## src/rtl/subtree_fanin_pkg.sv

```systemverilog
// Shared constants and types for the five-child fan-in collector.
package subtree_fanin_pkg;

    localparam int NUM_CHILD = 5;
    localparam int SRC_W     = 3;
    localparam int STAT_W    = 16;

    typedef logic [SRC_W-1:0] src_idx_t;

    // Child index 'step' positions after 'base', wrapping modulo NUM_CHILD.
    function automatic src_idx_t rr_next(input src_idx_t base, input int unsigned step);
        int unsigned s;
        s = int'(base) + step;
        return src_idx_t'(s % NUM_CHILD);
    endfunction

endpackage

```

## src/rtl/rr_arbiter5.sv

```systemverilog
// Five-way round-robin arbiter: searches from the child after the last grant,
// and only moves its pointer when the caller reports a completed transfer.
module rr_arbiter5
    import subtree_fanin_pkg::*;
(
    input  logic                 clk,
    input  logic                 rst_n,
    input  logic [NUM_CHILD-1:0] req,
    input  logic                 advance,
    output logic [NUM_CHILD-1:0] grant,
    output src_idx_t             grant_idx
);

    src_idx_t last_q;

    always_comb begin
        src_idx_t cand;
        logic     found;
        grant     = '0;
        grant_idx = last_q;
        found     = 1'b0;
        cand      = last_q;
        for (int k = 1; k <= NUM_CHILD; k++) begin
            cand = rr_next(last_q, k);
            if (!found && req[cand]) begin
                grant[cand] = 1'b1;
                grant_idx   = cand;
                found       = 1'b1;
            end
        end
    end

    // Reset to the last child so child 0 wins first.
    always_ff @(posedge clk or negedge rst_n) begin
        if (!rst_n)
            last_q <= src_idx_t'(NUM_CHILD - 1);
        else if (advance)
            last_q <= grant_idx;
    end

endmodule

```

## src/rtl/subtree_fanin_collector.sv

```systemverilog
// Merges five child streams into one FIFO-buffered output, tagging each beat
// with its source. Optional per-child beat counters: SUBTREE_FANIN_STATS_EN.
module subtree_fanin_collector
    import subtree_fanin_pkg::*;
#(
    parameter int DATA_W     = 8,
    parameter int FIFO_DEPTH = 4
) (
    input  logic                          clk,
    input  logic                          rst_n,
    input  logic [NUM_CHILD-1:0]          in_valid,
    input  logic [NUM_CHILD*DATA_W-1:0]   in_data,
    output logic [NUM_CHILD-1:0]          in_ready,
    output logic                          out_valid,
    output logic [DATA_W-1:0]             out_data,
    output logic [SRC_W-1:0]              out_src,
    input  logic                          out_ready,
`ifdef SUBTREE_FANIN_STATS_EN
    output logic [NUM_CHILD*STAT_W-1:0]   stat_cnt,
`endif
    output logic [$clog2(FIFO_DEPTH):0]   fill
);

    localparam int AW = $clog2(FIFO_DEPTH);

    typedef struct packed {
        src_idx_t          src;
        logic [DATA_W-1:0] data;
    } entry_t;

    entry_t              mem [FIFO_DEPTH];
    logic [AW-1:0]       wr_ptr, rd_ptr;
    logic                full, push, pop;
    logic [NUM_CHILD-1:0] req, grant;
    src_idx_t            grant_idx;
    logic [DATA_W-1:0]   push_data;

    // Full blocks every grant, even when the head is popped this same cycle.
    assign full = (fill == (AW+1)'(FIFO_DEPTH));
    assign req  = in_valid & {NUM_CHILD{~full & rst_n}};

    rr_arbiter5 u_arb (
        .clk       (clk),
        .rst_n     (rst_n),
        .req       (req),
        .advance   (push),
        .grant     (grant),
        .grant_idx (grant_idx)
    );

    assign in_ready = grant;
    assign push     = |grant;
    assign pop      = out_valid & out_ready;

    always_comb begin
        push_data = '0;
        for (int i = 0; i < NUM_CHILD; i++)
            if (grant[i]) push_data = in_data[i*DATA_W +: DATA_W];
    end

    always_ff @(posedge clk or negedge rst_n) begin
        if (!rst_n) begin
            wr_ptr <= '0;
            rd_ptr <= '0;
            fill   <= '0;
        end else begin
            if (push) wr_ptr <= wr_ptr + 1'b1;
            if (pop)  rd_ptr <= rd_ptr + 1'b1;
            case ({push, pop})
                2'b10:   fill <= fill + 1'b1;
                2'b01:   fill <= fill - 1'b1;
                default: ;
            endcase
        end
    end

    always_ff @(posedge clk) begin
        if (push) mem[wr_ptr] <= '{src: grant_idx, data: push_data};
    end

    assign out_valid = (fill != '0);
    assign out_data  = mem[rd_ptr].data;
    assign out_src   = mem[rd_ptr].src;

`ifdef SUBTREE_FANIN_STATS_EN
    for (genvar c = 0; c < NUM_CHILD; c++) begin : g_stat
        logic [STAT_W-1:0] cnt;
        always_ff @(posedge clk or negedge rst_n) begin
            if (!rst_n)
                cnt <= '0;
            else if (grant[c] && (cnt != '1))
                cnt <= cnt + 1'b1;
        end
        assign stat_cnt[c*STAT_W +: STAT_W] = cnt;
    end
`endif

endmodule
```

## config.mk

```make
export PLATFORM = ihp-sg13g2
export DESIGN_NAME = subtree_fanin_collector
export DESIGN_NICKNAME = d
export VERILOG_FILES = /design/src/rtl/subtree_fanin_pkg.sv /design/src/rtl/rr_arbiter5.sv /design/src/rtl/subtree_fanin_collector.sv
export SDC_FILE = /design/constraint.sdc
export NUM_CORES = 1
export LEC_CHECK = 0
export BUFFER_PORTS_ARGS = -buffer_cell sg13g2_buf_2
export CORE_MARGIN = 22
export CORE_UTILIZATION = 40
export CTS_BUF_LIST = sg13g2_buf_8 sg13g2_buf_16
export CTS_CLUSTER_SIZE = 8
export DETAILED_ROUTE_END_ITERATION = 16
export HOLD_SLACK_MARGIN = 0.1
export SLEW_MARGIN = 10
export SYNTH_ARGS = -nofsm -noshare
export SYNTH_HDL_FRONTEND = slang
export SYNTH_HIERARCHICAL = 1
export SYNTH_SLANG_ARGS = --single-unit
```

## constraint.sdc

```tcl
create_clock -name clk -period 5.4 [get_ports clk]
set_input_delay 0.54 -clock clk [delete_from_list [all_inputs] [get_ports clk]]
set_output_delay 0.54 -clock clk [all_outputs]
set_load 0.01 [all_outputs]
```

## Yosys cells after proc, flatten, opt, wreduce, memory -nomap -nowiden

Memory sizes are Yosys's and may differ from the RTL's.
Index checks and enable logic that the tools add are counted.

- Flip-flop bits (word level): 10
- Memories: 1
- Bits in writable memories: 44
- Word-level logic and storage cells: 98
- Output and inout bits: 20

Memory list:

| name | words | bits a word | read ports | clocked after memory_dff | write ports | line | RTL |
|---|---|---|---|---|---|---|---|
| mem | 4 | 11 | 1 | 0 | 1 | subtree_fanin_collector.sv:31 | `entry_t mem [FIFO_DEPTH];` |

- Divide/modulo/power cells: 5
- Bitwise logic cells: 8
- Equal/unequal tests: 3
- Muxes and demuxes: 42
- $add $sub $neg: 9
- $lt $le $gt $ge: 10
- Reduce and logical (&&, ||, !) cells: 16

Operators by type and width:

| operator | count |
|---|---|
| $mod A32 B3 Y32 const B | 5 |
| $mux W8 | 5 |
| $mux W5 | 5 |
| $lt A3 B4 Y1 const B | 5 |
| $or A5 B5 Y5 | 4 |
| $mux W1 | 16 |
| $bmux W1 S3 | 5 |
| $demux W1 S3 | 5 |
| $ge A3 B1 Y1 const B | 5 |
| $mux W3 | 5 |
| $logic_and A1 B1 Y1 | 9 |
| $add A3 B2 Y4 const B | 2 |
| $add A3 B3 Y4 const B | 2 |
| $pmux W3 S2 | 1 |
| $and A5 B5 Y5 | 1 |
| $reduce_or A5 Y1 | 1 |
| $add A2 B1 Y2 const B | 2 |
| $add A3 B1 Y4 const B | 1 |
| $logic_not A1 Y1 | 4 |
| $add A3 B1 Y3 const B | 1 |
| $eq A3 B3 Y1 const B | 1 |
| $reduce_bool A3 Y1 | 1 |
| $sub A3 B1 Y3 const B | 1 |
| $and A1 B1 Y1 | 2 |
| 4 further kinds | 4 |

## Depth between registers and ports, before layout

Gate-level depths: netlist of the first run.

- Depth in word-level cells: 24
- Depth in mapped cells: 20

## By module

Netlist of the first run, hierarchy kept.

Modules (own cells, without submodules):

| module | area an instance (µm²) | cells each | instances |
|---|---|---|---|
| subtree_fanin_collector | 4820.9 | 219 | 1 |
| rr_arbiter5 | 2400.1 | 209 | 1 |

## Least setup slack after synthesis of the first run

Ideal clock, no wire load.

- Kind: input to register
- Start point: input port rst_n
- End point: register u_arb.last_q[0]
- Buffers on the path: 2
- Cell stages on the path: 19
- Data arrival time: 2.771 ns
- Setup time: 0.129 ns
- Path slack: 2.500 ns
- Cells stage by stage: inv_1 -> a21oi_1 -> and2_1 -> buf_2 -> mux2_1 -> mux2_1 -> a21oi_1 -> o21ai_1 -> nor3_2 -> mux2_1 -> mux2_1 -> mux2_1 -> buf_8 -> nor3_2 -> nand2_2 -> inv_1 -> nand2_1 -> and2_1 -> o21ai_1

- Longest elaborated chain between the ends: 18
- Elaborated cells on any way between the ends: 39
- Those cells by class: mux (24); bitwise (6); reduce/logical (9)

Ends and longest elaborated chain:

| element | line | RTL |
|---|---|---|
| start: declaration | subtree_fanin_collector.sv:10 | `input logic rst_n,` |
| $and A1 B1 Y1 (*) | subtree_fanin_collector.sv:40 | `assign req = in_valid & {NUM_CHILD{~full & rst_n}};` |
| $and A5 B5 Y5 (*) | subtree_fanin_collector.sv:40 |  |
| via req[2] | subtree_fanin_collector.sv:34 | `logic [NUM_CHILD-1:0] req, grant;` |
| $bmux W1 S3 | rr_arbiter5.sv:25 | `if (!found && req[cand]) begin` |
| $mux W1 (not written as such) | rr_arbiter5.sv:25 |  |
| $mux W1 | rr_arbiter5.sv:25 |  |
| $logic_not A1 Y1 | rr_arbiter5.sv:25 |  |
| $logic_and A1 B1 Y1 | rr_arbiter5.sv:25 |  |
| [5 not listed] | n/a |  |
| $logic_and A1 B1 Y1 | rr_arbiter5.sv:25 |  |
| $mux W1 | rr_arbiter5.sv:25 |  |
| $logic_not A1 Y1 | rr_arbiter5.sv:25 |  |
| $logic_and A1 B1 Y1 | rr_arbiter5.sv:25 |  |
| $mux W5 (*) | rr_arbiter5.sv:25 |  |
| via in_ready[0] | subtree_fanin_collector.sv:13 | `output logic [NUM_CHILD-1:0] in_ready,` |
| $reduce_or A5 Y1 (*) | subtree_fanin_collector.sv:52 | `assign push = \|grant;` |
| via push | subtree_fanin_collector.sv:33 | `logic full, push, pop;` |
| end signal: assignment | rr_arbiter5.sv:36 | `last_q <= src_idx_t'(NUM_CHILD - 1);` |
| end signal: assignment | rr_arbiter5.sv:38 | `last_q <= grant_idx;` |
| end: declaration | rr_arbiter5.sv:14 | `src_idx_t last_q;` |

The timed path passes the listed nets; every way through them passes the cells marked *. The select of a mux whose other input is x is not followed.
A chain may end at the register's enable or synchronous reset.

## Worst setup path after layout of the first run

- Start point: input port rst_n
- End point: memory mem[1][10] (netlist bit)

- Longest elaborated chain between the ends: 20
- Elaborated cells on any way between the ends: 41
- Those cells by class: mux (26); bitwise (6); reduce/logical (9)

Ends and longest elaborated chain:

| element | line | RTL |
|---|---|---|
| $and A1 B1 Y1 (*) | subtree_fanin_collector.sv:40 |  |
| $and A5 B5 Y5 (*) | subtree_fanin_collector.sv:40 |  |
| via req[2] | subtree_fanin_collector.sv:34 |  |
| $bmux W1 S3 | rr_arbiter5.sv:25 |  |
| $mux W1 (not written as such) | rr_arbiter5.sv:25 |  |
| $mux W1 | rr_arbiter5.sv:25 |  |
| $logic_not A1 Y1 | rr_arbiter5.sv:25 |  |
| $logic_and A1 B1 Y1 | rr_arbiter5.sv:25 |  |
| [5 not listed] | n/a |  |
| $logic_and A1 B1 Y1 | rr_arbiter5.sv:25 |  |
| $mux W1 | rr_arbiter5.sv:25 |  |
| $logic_not A1 Y1 | rr_arbiter5.sv:25 |  |
| $logic_and A1 B1 Y1 | rr_arbiter5.sv:25 |  |
| $mux W5 | rr_arbiter5.sv:25 |  |
| $reduce_or A5 Y1 | subtree_fanin_collector.sv:52 |  |
| $mux W1 | subtree_fanin_collector.sv:78 | `if (push) mem[wr_ptr] <= '{src: grant_idx, data: push_data};` |
| $mux W1 (not written as such) | subtree_fanin_collector.sv:78 |  |
| end: declaration | subtree_fanin_collector.sv:31 |  |

Marks and branches as above.

==> results of run 1 <==
==> layout make-up <==
class	instances	share of cell area
Timing Repair Buffer	108	0.109
Multi-Input combinational cell	327	0.497
Clock inverter	2	0.00131
Clock buffer	9	0.0255
Sequential cell	54	0.318
Tie cell	44	0.0384
Inverter	15	0.0100
==> cell families (layout without fill, tap and decap cells) <==
logic type / after synthesis / in the layout / share of synthesized area
compound gates: 105 / 105 / 0.150
xor+xnor: 7 / 7 / 0.0141
buf+inv: 46 / 134 / 0.0603
flops: 54 / 54 / 0.366
mux: 74 / 74 / 0.227
other cells: 1 / 44 / 0.00101
simple gates: 141 / 141 / 0.180
==> registers in the layout, indices dropped and copies added (netlist names) <==
name          cells
fill              3
mem              44
rd_ptr            2
u_arb/last_q      3
wr_ptr            2
==> synth_stat cells (7+ instances only) <==
cell type,instances,area (µm²)
mux2_1,59,1070
dfrbpq_1,54,2650
o21ai_1,43,390
a21oi_1,28,254
nand2b_1,27,245
nand2_1,26,189
buf_1,16,116
a221oi_1,15,218
mux4_1,15,572
inv_1,14,76.2
nor2_1,14,102
and2_1,13,118
nand4_1,11,120
a21o_1,10,127
nand3_1,10,90.7
a22oi_1,9,97.6
or2_1,9,81.6
nor2b_1,7,63.5
==> worst reg2reg max path, delay by kind of cell (launching register included) <==
| family | cells | stage delay [ps] |
|---|---|---|
| AO/OA/AOI/OAI | 5 | 1250 |
| buffers and inverters | 2 | 410 |
| multiplexers | 5 | 810 |
| AND/OR/NAND/NOR | 4 | 670 |
| flip-flops | 1 | 240 |
==> per-stage QoR <==
step,cell area (µm²),hold WS (ps),instances
5_1_grt,8310,314,559
4_1_cts,8310,292,559
3_3_place_gp,8090,282,548
3_5_place_dp,8090,283,548
6_report,8310,293,559
2_1_floorplan,7530,267,471
==> final timing paths <==
path | end | cells past startpoint | from | slack [ps]
max in group asynchronous | rd_ptr[1] | 2 | rst_n | 4600
min | mem[3][6] | 2 | mem[3][6] | 290
max reg2reg | mem[1][10] | 16 | fill[2] | 1920
max | mem[1][10] | 19 | rst_n | 1860
min reg2reg | mem[3][6] | 2 | mem[3][6] | 290
min in group asynchronous | u_arb/last_q[2] | 1 | rst_n | 590
==> metal layers <==
layer / GRT usage / share of wire / vias up
Metal3: 0.105 / 0.44 / 117
Metal2: 0.176 / 0.52 / 1697
Metal4: 0 / 0.032 / 0
Metal5: 0 / 0 / -
Metal1: - / - / 1833
==> placed cells by master (no fill, tap or decap), types with 2 or more instances in the layout <==
| master | count |
|---|---|
| and2_1 | 13 |
| nor2_1 | 14 |
| nor3_1 | 5 |
| nand2_1 | 26 |
| inv_1 | 16 |
| a22oi_1 | 9 |
| nand4_1 | 11 |
| nand3_1 | 10 |
| nor3_2 | 4 |
| xnor2_1 | 4 |
| tiehi | 44 |
| or3_1 | 2 |
| nand3b_1 | 3 |
| a21oi_1 | 28 |
| o21ai_1 | 43 |
| mux4_1 | 15 |
| nor4_1 | 2 |
| nor2b_1 | 7 |
| or2_1 | 9 |
| buf_2 | 67 |
| a221oi_1 | 15 |
| buf_8 | 9 |
| mux2_1 | 59 |
| buf_1 | 41 |
| and3_1 | 3 |
| xor2_1 | 3 |
| nand2b_1 | 27 |
| dfrbpq_1 | 54 |
| nand2_2 | 2 |
| a21o_1 | 10 |
==> impl_metrics.csv, run 1 <==
group,metric,value,unit
run_status,run_status,"completed",
die,die_w,178,µm
clock_tree,cts.root.buffer_cell,"buf_8",
timing,slew_headroom,0.839,
worst_setup_path,critPathMaxStageDelay,370,ps
timing,rsz0062_at_grt,"false",
drt,route.metal4.wl,519,µm
layout,drive_gt1_frac,0.152,
worst_setup_path,critical_path_rt,5460,ps
global_routing,grt_first_pass_wirelength,24700,µm
drt,route.final.wire_length,16000,µm
clock_tree,clock_tree_from_tritoncts,"done",
drt,drtAntennaViolNets,0,
placed_design,port_buffers,67,
die,floorplan.tapcells,0,
worst_setup_path,setup.worst_path.end_class,"register",
timing,drv_fanout,0,
die,core_area,17700,µm²
clock_tree,cts_setup_buffers,0,
timing,clock.fmax,0.282,GHz
worst_setup_path,worstPathBufferInverterCount,6,
clock_tree,cts_buffer_depth,2,
layout,design.final.nets,607,
clock_tree,level_count_of_the_clock_h_tree,3,
worst_setup_path,arrival,3600,ps
layout,layout-area-overhead-vs-synth,15.1,%
layout,sequential_cell_area,2650,µm²
clock_tree,cts.hold.buffers_added,0,
drt,drcViolationCount,0,
drt,metal3_length,7110,µm
min_path,hold_path.class,"register to register",
placed_design,routabilityCongestion,0.529,
placed_design,place_ws,1700,ps
global_routing,initial_antenna_violation_count,0,
timing,setup_tns,0,ps
die,chip_height,178,µm
global_routing,gr-usage-all-layers,0.0682,
layout,n_antenna_cell,0,
synthesis,synth.yosys.seq_area_share,0.366,
timing,setup_viol,0,
drt,route.layer.metal2.wl,8360,µm
timing,timing_hold_violations_final,0,
clock_tree,latest_clock_arrival_within_the_worst_skew_pair,180,ps
drt,number_of_detailed_route_iterations_in_the_first_pass,4,
synthesis,ys_types,35,
layout,layout.filler_cells,1046,
timing,worst_clock_skew,3.91,ps
die,floorplan.die_area,31800,µm²
die,floorplan.initialDensity,0.408,
global_routing,grt_max_degree,9,
worst_setup_path,start_kind,"primary input",
global_routing,vias_in_the_first_global_route,3750,
drt,routed-via-count,3647,
clock_tree,tritoncts.num_buffers,9,
run,maxCapViolCount,0,
timing,fin_ws,1860,ps
synthesis,ys_warn_count,4,
synthesis,syn_inst_count,428,
timing,finalCritPeriodShare,0.656,
drt,drt-initial-drc-count,278,
synthesis,syn-mean-instance-area,16.9,µm²
die,io_pins,68,
timing,count_of_final_max_slew_check_failures,0,
layout,finish.utilization,0.469,
synthesis,postSynthRegisterBits,54,
clock_tree,path_clk_slew,30,ps
placed_design,place_hpwl,12700,µm
drt,vias_per_cell,6.52,
worst_setup_path,crit_path_max_fanout,8,
timing,timing_worst_slew_pin_value,403,ps
worst_setup_path,critical_path.top_delay_family,"buffers and inverters",
global_routing,gr-total-overflow,0,
synthesis,syn_area,7220,µm²
clock_tree,cts.sink_count,54,
die,row_count,35,
layout,multi_input_comb_area,4130,µm²
timing,timing.final.crit_period,3540,ps
worst_setup_path,critPathKind,"primary input to register",
worst_setup_path,cpMaxStageDelayCell,"a221oi_1",
worst_setup_path,critical_path.cell_chain,"buf_2 -> inv_1 -> a21oi_1 -> and2_1 -> buf_1 -> mux2_1 -> or2_1 -> nand2_1 -> a221oi_1 -> buf_1 -> mux2_1 -> nand3_1 -> o21ai_1 -> mux2_1 -> nor2_1 -> buf_1 -> a21oi_1 -> buf_1 -> mux2_1",
drt,wl_per_cell,28.6,µm
synthesis,synth_flop_cell,"dfrbpq_1",
clock_tree,post_cts.resized_instances,0,
Power of run 1 is not shown: default switching activity piles up to over one toggle a cycle in this logic, so the estimate is an artifact.
==> inputs of run 2 (changes only) <==
Settings changed: ABC_AREA from default to 1.
Clock period 5.4 ns to 3.65 ns, I/O delays scaled along.
==> run 2 against run 1 <==
  * Final cell count grew 26%
  * Flip-flop and latch count unchanged
  * First-iteration DRC count up 15%
  * Count of clock-buffer cells in the layout unchanged
  * Synthesized cell count is 34% higher
  * Register-to-register slack got worse by 1400 ps
  * Via count increased by 6.0%
  * Global-route usage decreased by 0.18 points
  * Final area decreased by 4.0%
  * Synthesized area fell by 3.6%
  * Sequential share of layout area up 1.3 points
  * Worst setup slack worse by 1300 ps
  * Critical path type is now register to register
  * Critical endpoint is now mem[3][3]
  * Largest cell class unchanged
  * Highest routed layer is now Metal5
==> impl_metrics.csv, run 2 <==
group,metric,value,unit
clock_tree,path_clk_slew,30,ps
synthesis,ys_types,28,
clock_tree,cts.root.buffer_cell,"buf_8",
placed_design,routabilityCongestion,0.559,
timing,timing.final.crit_period,3100,ps
timing,timing_hold_violations_final,0,
timing,worst_clock_skew,2.38,ps
worst_setup_path,crit_path_max_fanout,7,
timing,drv_fanout,0,
timing,rsz0062_at_grt,"false",
clock_tree,cts.sink_count,54,
synthesis,synth_flop_cell,"dfrbpq_1",
timing,setup_tns,0,ps
layout,layout.filler_cells,1093,
worst_setup_path,worstReg2RegStart,"fill[0]",
clock_tree,latest_clock_arrival_within_the_worst_skew_pair,170,ps
worst_setup_path,start_kind,"register",
timing,finalCritPeriodShare,0.849,
clock_tree,clock_tree_from_tritoncts,"done",
drt,route.layer.metal2.wl,8320,µm
clock_tree,cts_buffer_depth,2,
synthesis,ys_top_cells_by_area,"dfrbpq_1, nand2_1, a21oi_1",
global_routing,initial_antenna_violation_count,0,
drt,route.metal4.wl,307,µm
global_routing,gr-total-overflow,0,
die,floorplan.tapcells,0,
layout,design.final.nets,751,
timing,slew_headroom,0.838,
layout,layout-area-overhead-vs-synth,14.6,%
drt,drt-initial-drc-count,320,
worst_setup_path,critical_path_rt,3700,ps
global_routing,gr-usage-all-layers,0.0665,
synthesis,main_combinational_cell_family_by_area_after_synthesis,"simple AND/OR/NAND/NOR gates",
run,maxCapViolCount,0,
synthesis,postSynthRegisterBits,54,
drt,drtAntennaViolNets,0,
placed_design,place_hpwl,12500,µm
global_routing,grt_first_pass_wirelength,23700,µm
clock_tree,cts.hold.buffers_added,0,
die,row_count,34,
synthesis,ys_top_cells_by_count,"nand2_1, a21oi_1, dfrbpq_1, inv_1, nor2_1",
die,die_w,176,µm
worst_setup_path,cp-startpoint,"fill[0]",
worst_setup_path,setup.worst_path.end_class,"register",
min_path,hold_path.startpoint,"mem[1][3]",
synthesis,syn_inst_count,574,
clock_tree,level_count_of_the_clock_h_tree,3,
run_status,run_status,"completed",
drt,wl_per_cell,21.2,µm
timing,clock.fmax,0.323,GHz
layout,multi_input_comb_area,3680,µm²
synthesis,synthMuxAreaShare,0,
die,io_pins,68,
layout,largest_registers,"mem x44, fill x3, u_arb/last_q x3",
timing,timing_worst_slew_pin_value,405,ps
drt,number_of_detailed_route_iterations_in_the_first_pass,4,
synthesis,yosys.cell_count.top_type,"nand2_1",
layout,sequential_cell_area,2650,µm²
layout,registers.top_by_ff_count,"mem",
layout,drive_gt1_frac,0.148,
synthesis,syn-mean-instance-area,12.1,µm²
synthesis,post_synth_xor_area_fraction,0.0146,
clock_tree,cts_setup_buffers,0,
global_routing,vias_in_the_first_global_route,3850,
clock_tree,tritoncts.num_buffers,9,
clock_tree,post_cts.resized_instances,0,
layout,most-common-layout-cells,"nand2_1, buf_2, a21oi_1",
synthesis,synth.yosys.seq_area_share,0.380,
worst_setup_path,arrival,3150,ps
timing,setup_viol,0,
layout,mostFrequentLayoutCell,"nand2_1",
synthesis,synth_compound_area_frac,0.119,
synthesis,synth_top_area_frac,0.380,
layout,n_antenna_cell,0,
global_routing,grt_max_degree,9,
min_path,hold_path.class,"register to register",
placed_design,port_buffers,67,
synthesis,syn_area,6960,µm²
synthesis,post_synth_and_or_nand_nor_area_fraction,0.395,
worst_setup_path,critPathKind,"register to register",
timing,count_of_final_max_slew_check_failures,0,
drt,drcViolationCount,0,
synthesis,netlist.top_cell.by_area,"dfrbpq_1",
die,core_area,16900,µm²
drt,vias_per_cell,5.50,
die,chip_height,176,µm
synthesis,ys_warn_count,4,
drt,route.final.wire_length,14900,µm
layout,largest_reg_flops,44,
drt,highest_layer,"Metal5",
drt,metal3_length,6250,µm
die,floorplan.initialDensity,0.412,
drt,routed-via-count,3867,
die,floorplan.die_area,31000,µm²
-- run 2: cell count changes after synthesis, moves of 8 or more --
cell	delta
and2_1	-11
a221oi_1	-13
nand2b_1	-23
o21ai_1	-30
a21oi_1	+29
mux2_1	-59
nand2_2	+9
nor2_1	+25
inv_1	+31
or2_1	-8
mux4_1	-15
nand2_1	+214
nand3_1	+20
a21o_1	-10
-- run 2: final timing paths --
path                             endpoint  slack [ps]  cells after the start
worst max register to register  mem[3][3]         550                     25
worst max-delay path            mem[3][3]         550                     25
worst min register to register  mem[1][3]         290                      2
worst min-delay path            mem[1][3]         290                      2
max in group asynchronous         fill[0]        3010                      2
min in group asynchronous       wr_ptr[1]         400                      1
-- run 2: metal layers --
metal,up-vias,global-route usage
Metal1,2075,-
Metal2,1716,0.176
Metal3,74,0.0992
Metal4,2,0
Metal5,-,0
-- run 2: stage by stage --
step / instances / instance area [µm²] / setup WS, ps / utilization / hold WS (ps)
after floorplan: 617 / 7280 / 1190 / - / 272
after global routing: 703 / 7980 / 107 / 0.472 / 307
after CTS: 703 / 7980 / 507 / 0.472 / 295
after global placement: 692 / 7750 / 584 / 0.459 / 285
after detailed placement: 692 / 7750 / 459 / 0.459 / 284
final: 703 / 7980 / 551 / 0.472 / 293
-- run 2: critical path, cell delays in order (launching register included) --
cell and delay, ps:
dfrbpq_1 210, nor2_2 110, inv_1 50, o21ai_1 200
nor2b_1 170, nand2_1 70, nand2_1 70, nand2_2 50
nand2_2 60, nand2_2 50, nand2_2 60, buf_1 150
nor2_1 160, nand3_1 140, inv_2 80, buf_1 130
nand2_1 100, nand4_1 150, or2_1 120, nand2b_2 140
nand2_2 100, nor2_2 170, buf_1 180, buf_1 150
nand2_1 80, nand2_1 50
-- run 2: layout make-up --
class / count / share of cell area
multi-input combinational: 447 / 0.461
sequential: 54 / 0.332
timing repair buffer: 95 / 0.102
tie: 44 / 0.0400
inverter: 52 / 0.0375
clock buffer: 9 / 0.0266
clock inverter: 2 / 0.00136
-- run 2: cell families (layout without fill, tap and decap cells) --
group                     count (synthesis)  after routing
xor gates and xnor gates                  7              7
and+or+nand+nor                         353            353
other                                     1             44
DFF                                      54             54
AOI/OAI and AO/OA                        87             87
buffers and inverters                    72            158
Power of run 2 is left out for the same reason.
==> inputs of run 3 (changes only) <==
Settings changed: ABC_AREA 1 to 0.
Clock period 3.65 ns to 2.6 ns, I/O delays scaled along.
==> run 3 against run 2 <==
  * First-iteration DRC count decreased by 27%
  * Count of clock-buffer cells in the layout is the same
  * Non-clock buffer count is 88 higher
  * Routed wire length is 16% higher
  * Flip-flop and latch count unchanged
  * Clock skew up 1.2 ps
  * Register-to-register slack lost 470 ps
  * Final cell count down 9.8%
  * Critical path type unchanged
  * Final area increased by 16%
  * Global-route usage rose by 0.49 points
==> impl_metrics.csv, run 3 (same netlist as run 1, synthesis figures left out) <==
group,metric,value,unit
run,maxCapViolCount,0,
timing,finalCritPeriodShare,0.968,
drt,route.final.wire_length,17300,µm
global_routing,vias_in_the_first_global_route,3906,
drt,drcViolationCount,0,
timing,slew_headroom,0.821,
placed_design,place_ws,-214,ps
layout,design.final.nets,682,
timing,clock.fmax,0.397,GHz
worst_setup_path,critical_path_rt,2660,ps
drt,wl_per_cell,27.2,µm
placed_design,port_buffers,67,
clock_tree,cts.sink_count,54,
clock_tree,latest_clock_arrival_within_the_worst_skew_pair,170,ps
worst_setup_path,cpMaxStageDelayCell,"or2_2",
global_routing,gr-usage-all-layers,0.0713,
worst_setup_path,setup.worst_path.end_class,"register",
drt,routed-via-count,3970,
worst_setup_path,critPathKind,"register to register",
global_routing,initial_antenna_violation_count,0,
layout,n_antenna_cell,0,
die,row_count,35,
worst_setup_path,critical_path.top_delay_family,"compound AO/OA/AOI/OAI gates",
drt,number_of_detailed_route_iterations_in_the_first_pass,4,
clock_tree,cts.hold.buffers_added,0,
min_path,hold_path.class,"register to register",
timing,timing_worst_slew_pin_value,450,ps
worst_setup_path,worstReg2RegStart,"fill[2]",
worst_setup_path,critical_path.cell_chain,"nor2b_2 -> a21oi_2 -> and2_2 -> buf_4 -> nand3_1 -> a21oi_2 -> o21ai_1 -> o21ai_1 -> buf_2 -> or2_1 -> o21ai_1 -> a221oi_1 -> a21oi_2 -> buf_8 -> or2_2 -> buf_1 -> a221oi_1 -> a21oi_2 -> mux2_1",
drt,drtAntennaViolNets,0,
drt,drt-initial-drc-count,233,
die,die_w,178,µm
placed_design,place_area,8680,µm²
clock_tree,cts.root.buffer_cell,"buf_8",
layout,layout.cell_area.non_filler,9250,µm²
worst_setup_path,ff2ff_setup_slack,80,ps
timing,timing_hold_violations_final,0,
min_path,hold_path_depth,2,
clock_tree,path_clk_slew,30,ps
run_status,run_status,"completed",
timing,drv_fanout,0,
timing,fin_ws,83.7,ps
min_path,hold_path.startpoint,"mem[3][6]",
global_routing,grt_first_pass_wirelength,25900,µm
worst_setup_path,worstPathBufferInverterCount,4,
layout,layout-area-overhead-vs-synth,28.1,%
worst_setup_path,reg2reg_to,"mem[1][2]",
clock_tree,level_count_of_the_clock_h_tree,3,
min_path,hold-path-endpoint,"mem[3][6]",
worst_setup_path,critPathMostFrequentCell,"a21oi_2",
placed_design,routabilityCongestion,0.540,
die,floorplan.tapcells,0,
timing,setup_viol,0,
layout,most-common-layout-cells,"buf_1, buf_2, mux2_1",
clock_tree,cts_buffer_depth,2,
timing,rsz0062_at_grt,"true",
worst_setup_path,crit_path_max_fanout,8,
global_routing,grt_max_degree,9,
die,core_area,17700,µm²
clock_tree,tritoncts.num_buffers,9,
die,chip_height,178,µm
worst_setup_path,critPathMaxStageDelay,200,ps
layout,mostFrequentLayoutCell,"buf_1",
layout,largest_reg_flops,44,
worst_setup_path,arrival,2570,ps
timing,timing.final.crit_period,2520,ps
layout,largest_registers,"mem x44, fill x3, u_arb/last_q x3",
clock_tree,clock_tree_from_tritoncts,"done",
die,floorplan.initialDensity,0.408,
die,floorplan.die_area,31800,µm²
drt,vias_per_cell,6.26,
timing,worst_clock_skew,3.56,ps
placed_design,place_hpwl,13600,µm
layout,drive_gt1_frac,0.227,
global_routing,gr-total-overflow,0,
worst_setup_path,start_kind,"register",
timing,count_of_final_max_slew_check_failures,0,
layout,registers.top_by_ff_count,"mem",
worst_setup_path,worst-r2r-cell-count,19,
die,io_pins,68,
-- run 3: changes by cell type in the layout (fill, tap and decap cells not counted), moves of 26 or more --
cell	previous run	this run
a21oi_1	57	15
buf_1	28	84
inv_1	47	13
mux2_1	0	57
nand2_1	240	26
nor2_1	39	13
o21ai_1	13	43
-- run 3: timing repair --
item / in CTS / in global routing
hold endpoints to repair: 0 / 0
endpoints found under the setup margin: 32 / 57
pin swaps: 1 / 25
setup buffers: 2 / 19
resized for setup: 3 / 31
-- run 3: routing by layer --
metal | vias to the layer above | wire [µm] | global-route usage
Metal4 | 2 | 657 | 0
Metal2 | 1828 | 9320 | 0.186
Metal1 | 1990 | - | -
Metal5 | - | 5 | 0
Metal3 | 150 | 7280 | 0.108
-- run 3: through the flow --
stage / std cells / util / TNS [ps] / hold WS (ps)
floorplan: 471 / - / 0 / 267
global placement: 602 / 0.490 / -1780 / 279
detailed placement: 602 / 0.490 / -6130 / 283
CTS: 615 / 0.505 / 0 / 293
global route: 634 / 0.522 / -1010 / 305
finish: 634 / 0.522 / 0 / 289
-- run 3: worst reg2reg max path, stage delays in order (launching register included) --
cell	delay, ps
dfrbpq_1	170
nor2b_2	90
a21oi_2	110
and2_2	150
buf_4	110
nand3_1	130
a21oi_2	90
o21ai_1	130
o21ai_1	70
buf_2	120
or2_1	100
o21ai_1	60
a221oi_1	190
a21oi_2	100
buf_8	110
or2_2	200
buf_1	100
a221oi_1	100
a21oi_2	120
mux2_1	130
-- run 3: cell type report --
type | count | area, µm²
multi-input cells | 327 | 4230
clock buffers | 9 | 212
repair buffers | 183 | 1750
fillers | 1031 | 8470
inverters | 15 | 88.9
clock inverters | 2 | 10.9
flip-flops and latches | 54 | 2650
tie cells | 44 | 319
-- run 3: how the worst max path moves through the flow --
stage             from         endpoint  slack, ps  depth (start not counted)
4_1_cts        fill[2]          fill[1]          8                         17
6_report       fill[2]        mem[1][2]         80                         19
3_5_place_dp     rst_n        mem[1][3]       -210                         18
3_3_place_gp     rst_n        mem[0][1]        -80                         18
2_1_floorplan  fill[1]  u_arb/last_q[0]         10                         19
5_1_grt        fill[2]        mem[0][9]        -50                         18
Power of run 3 is left out for the same reason.
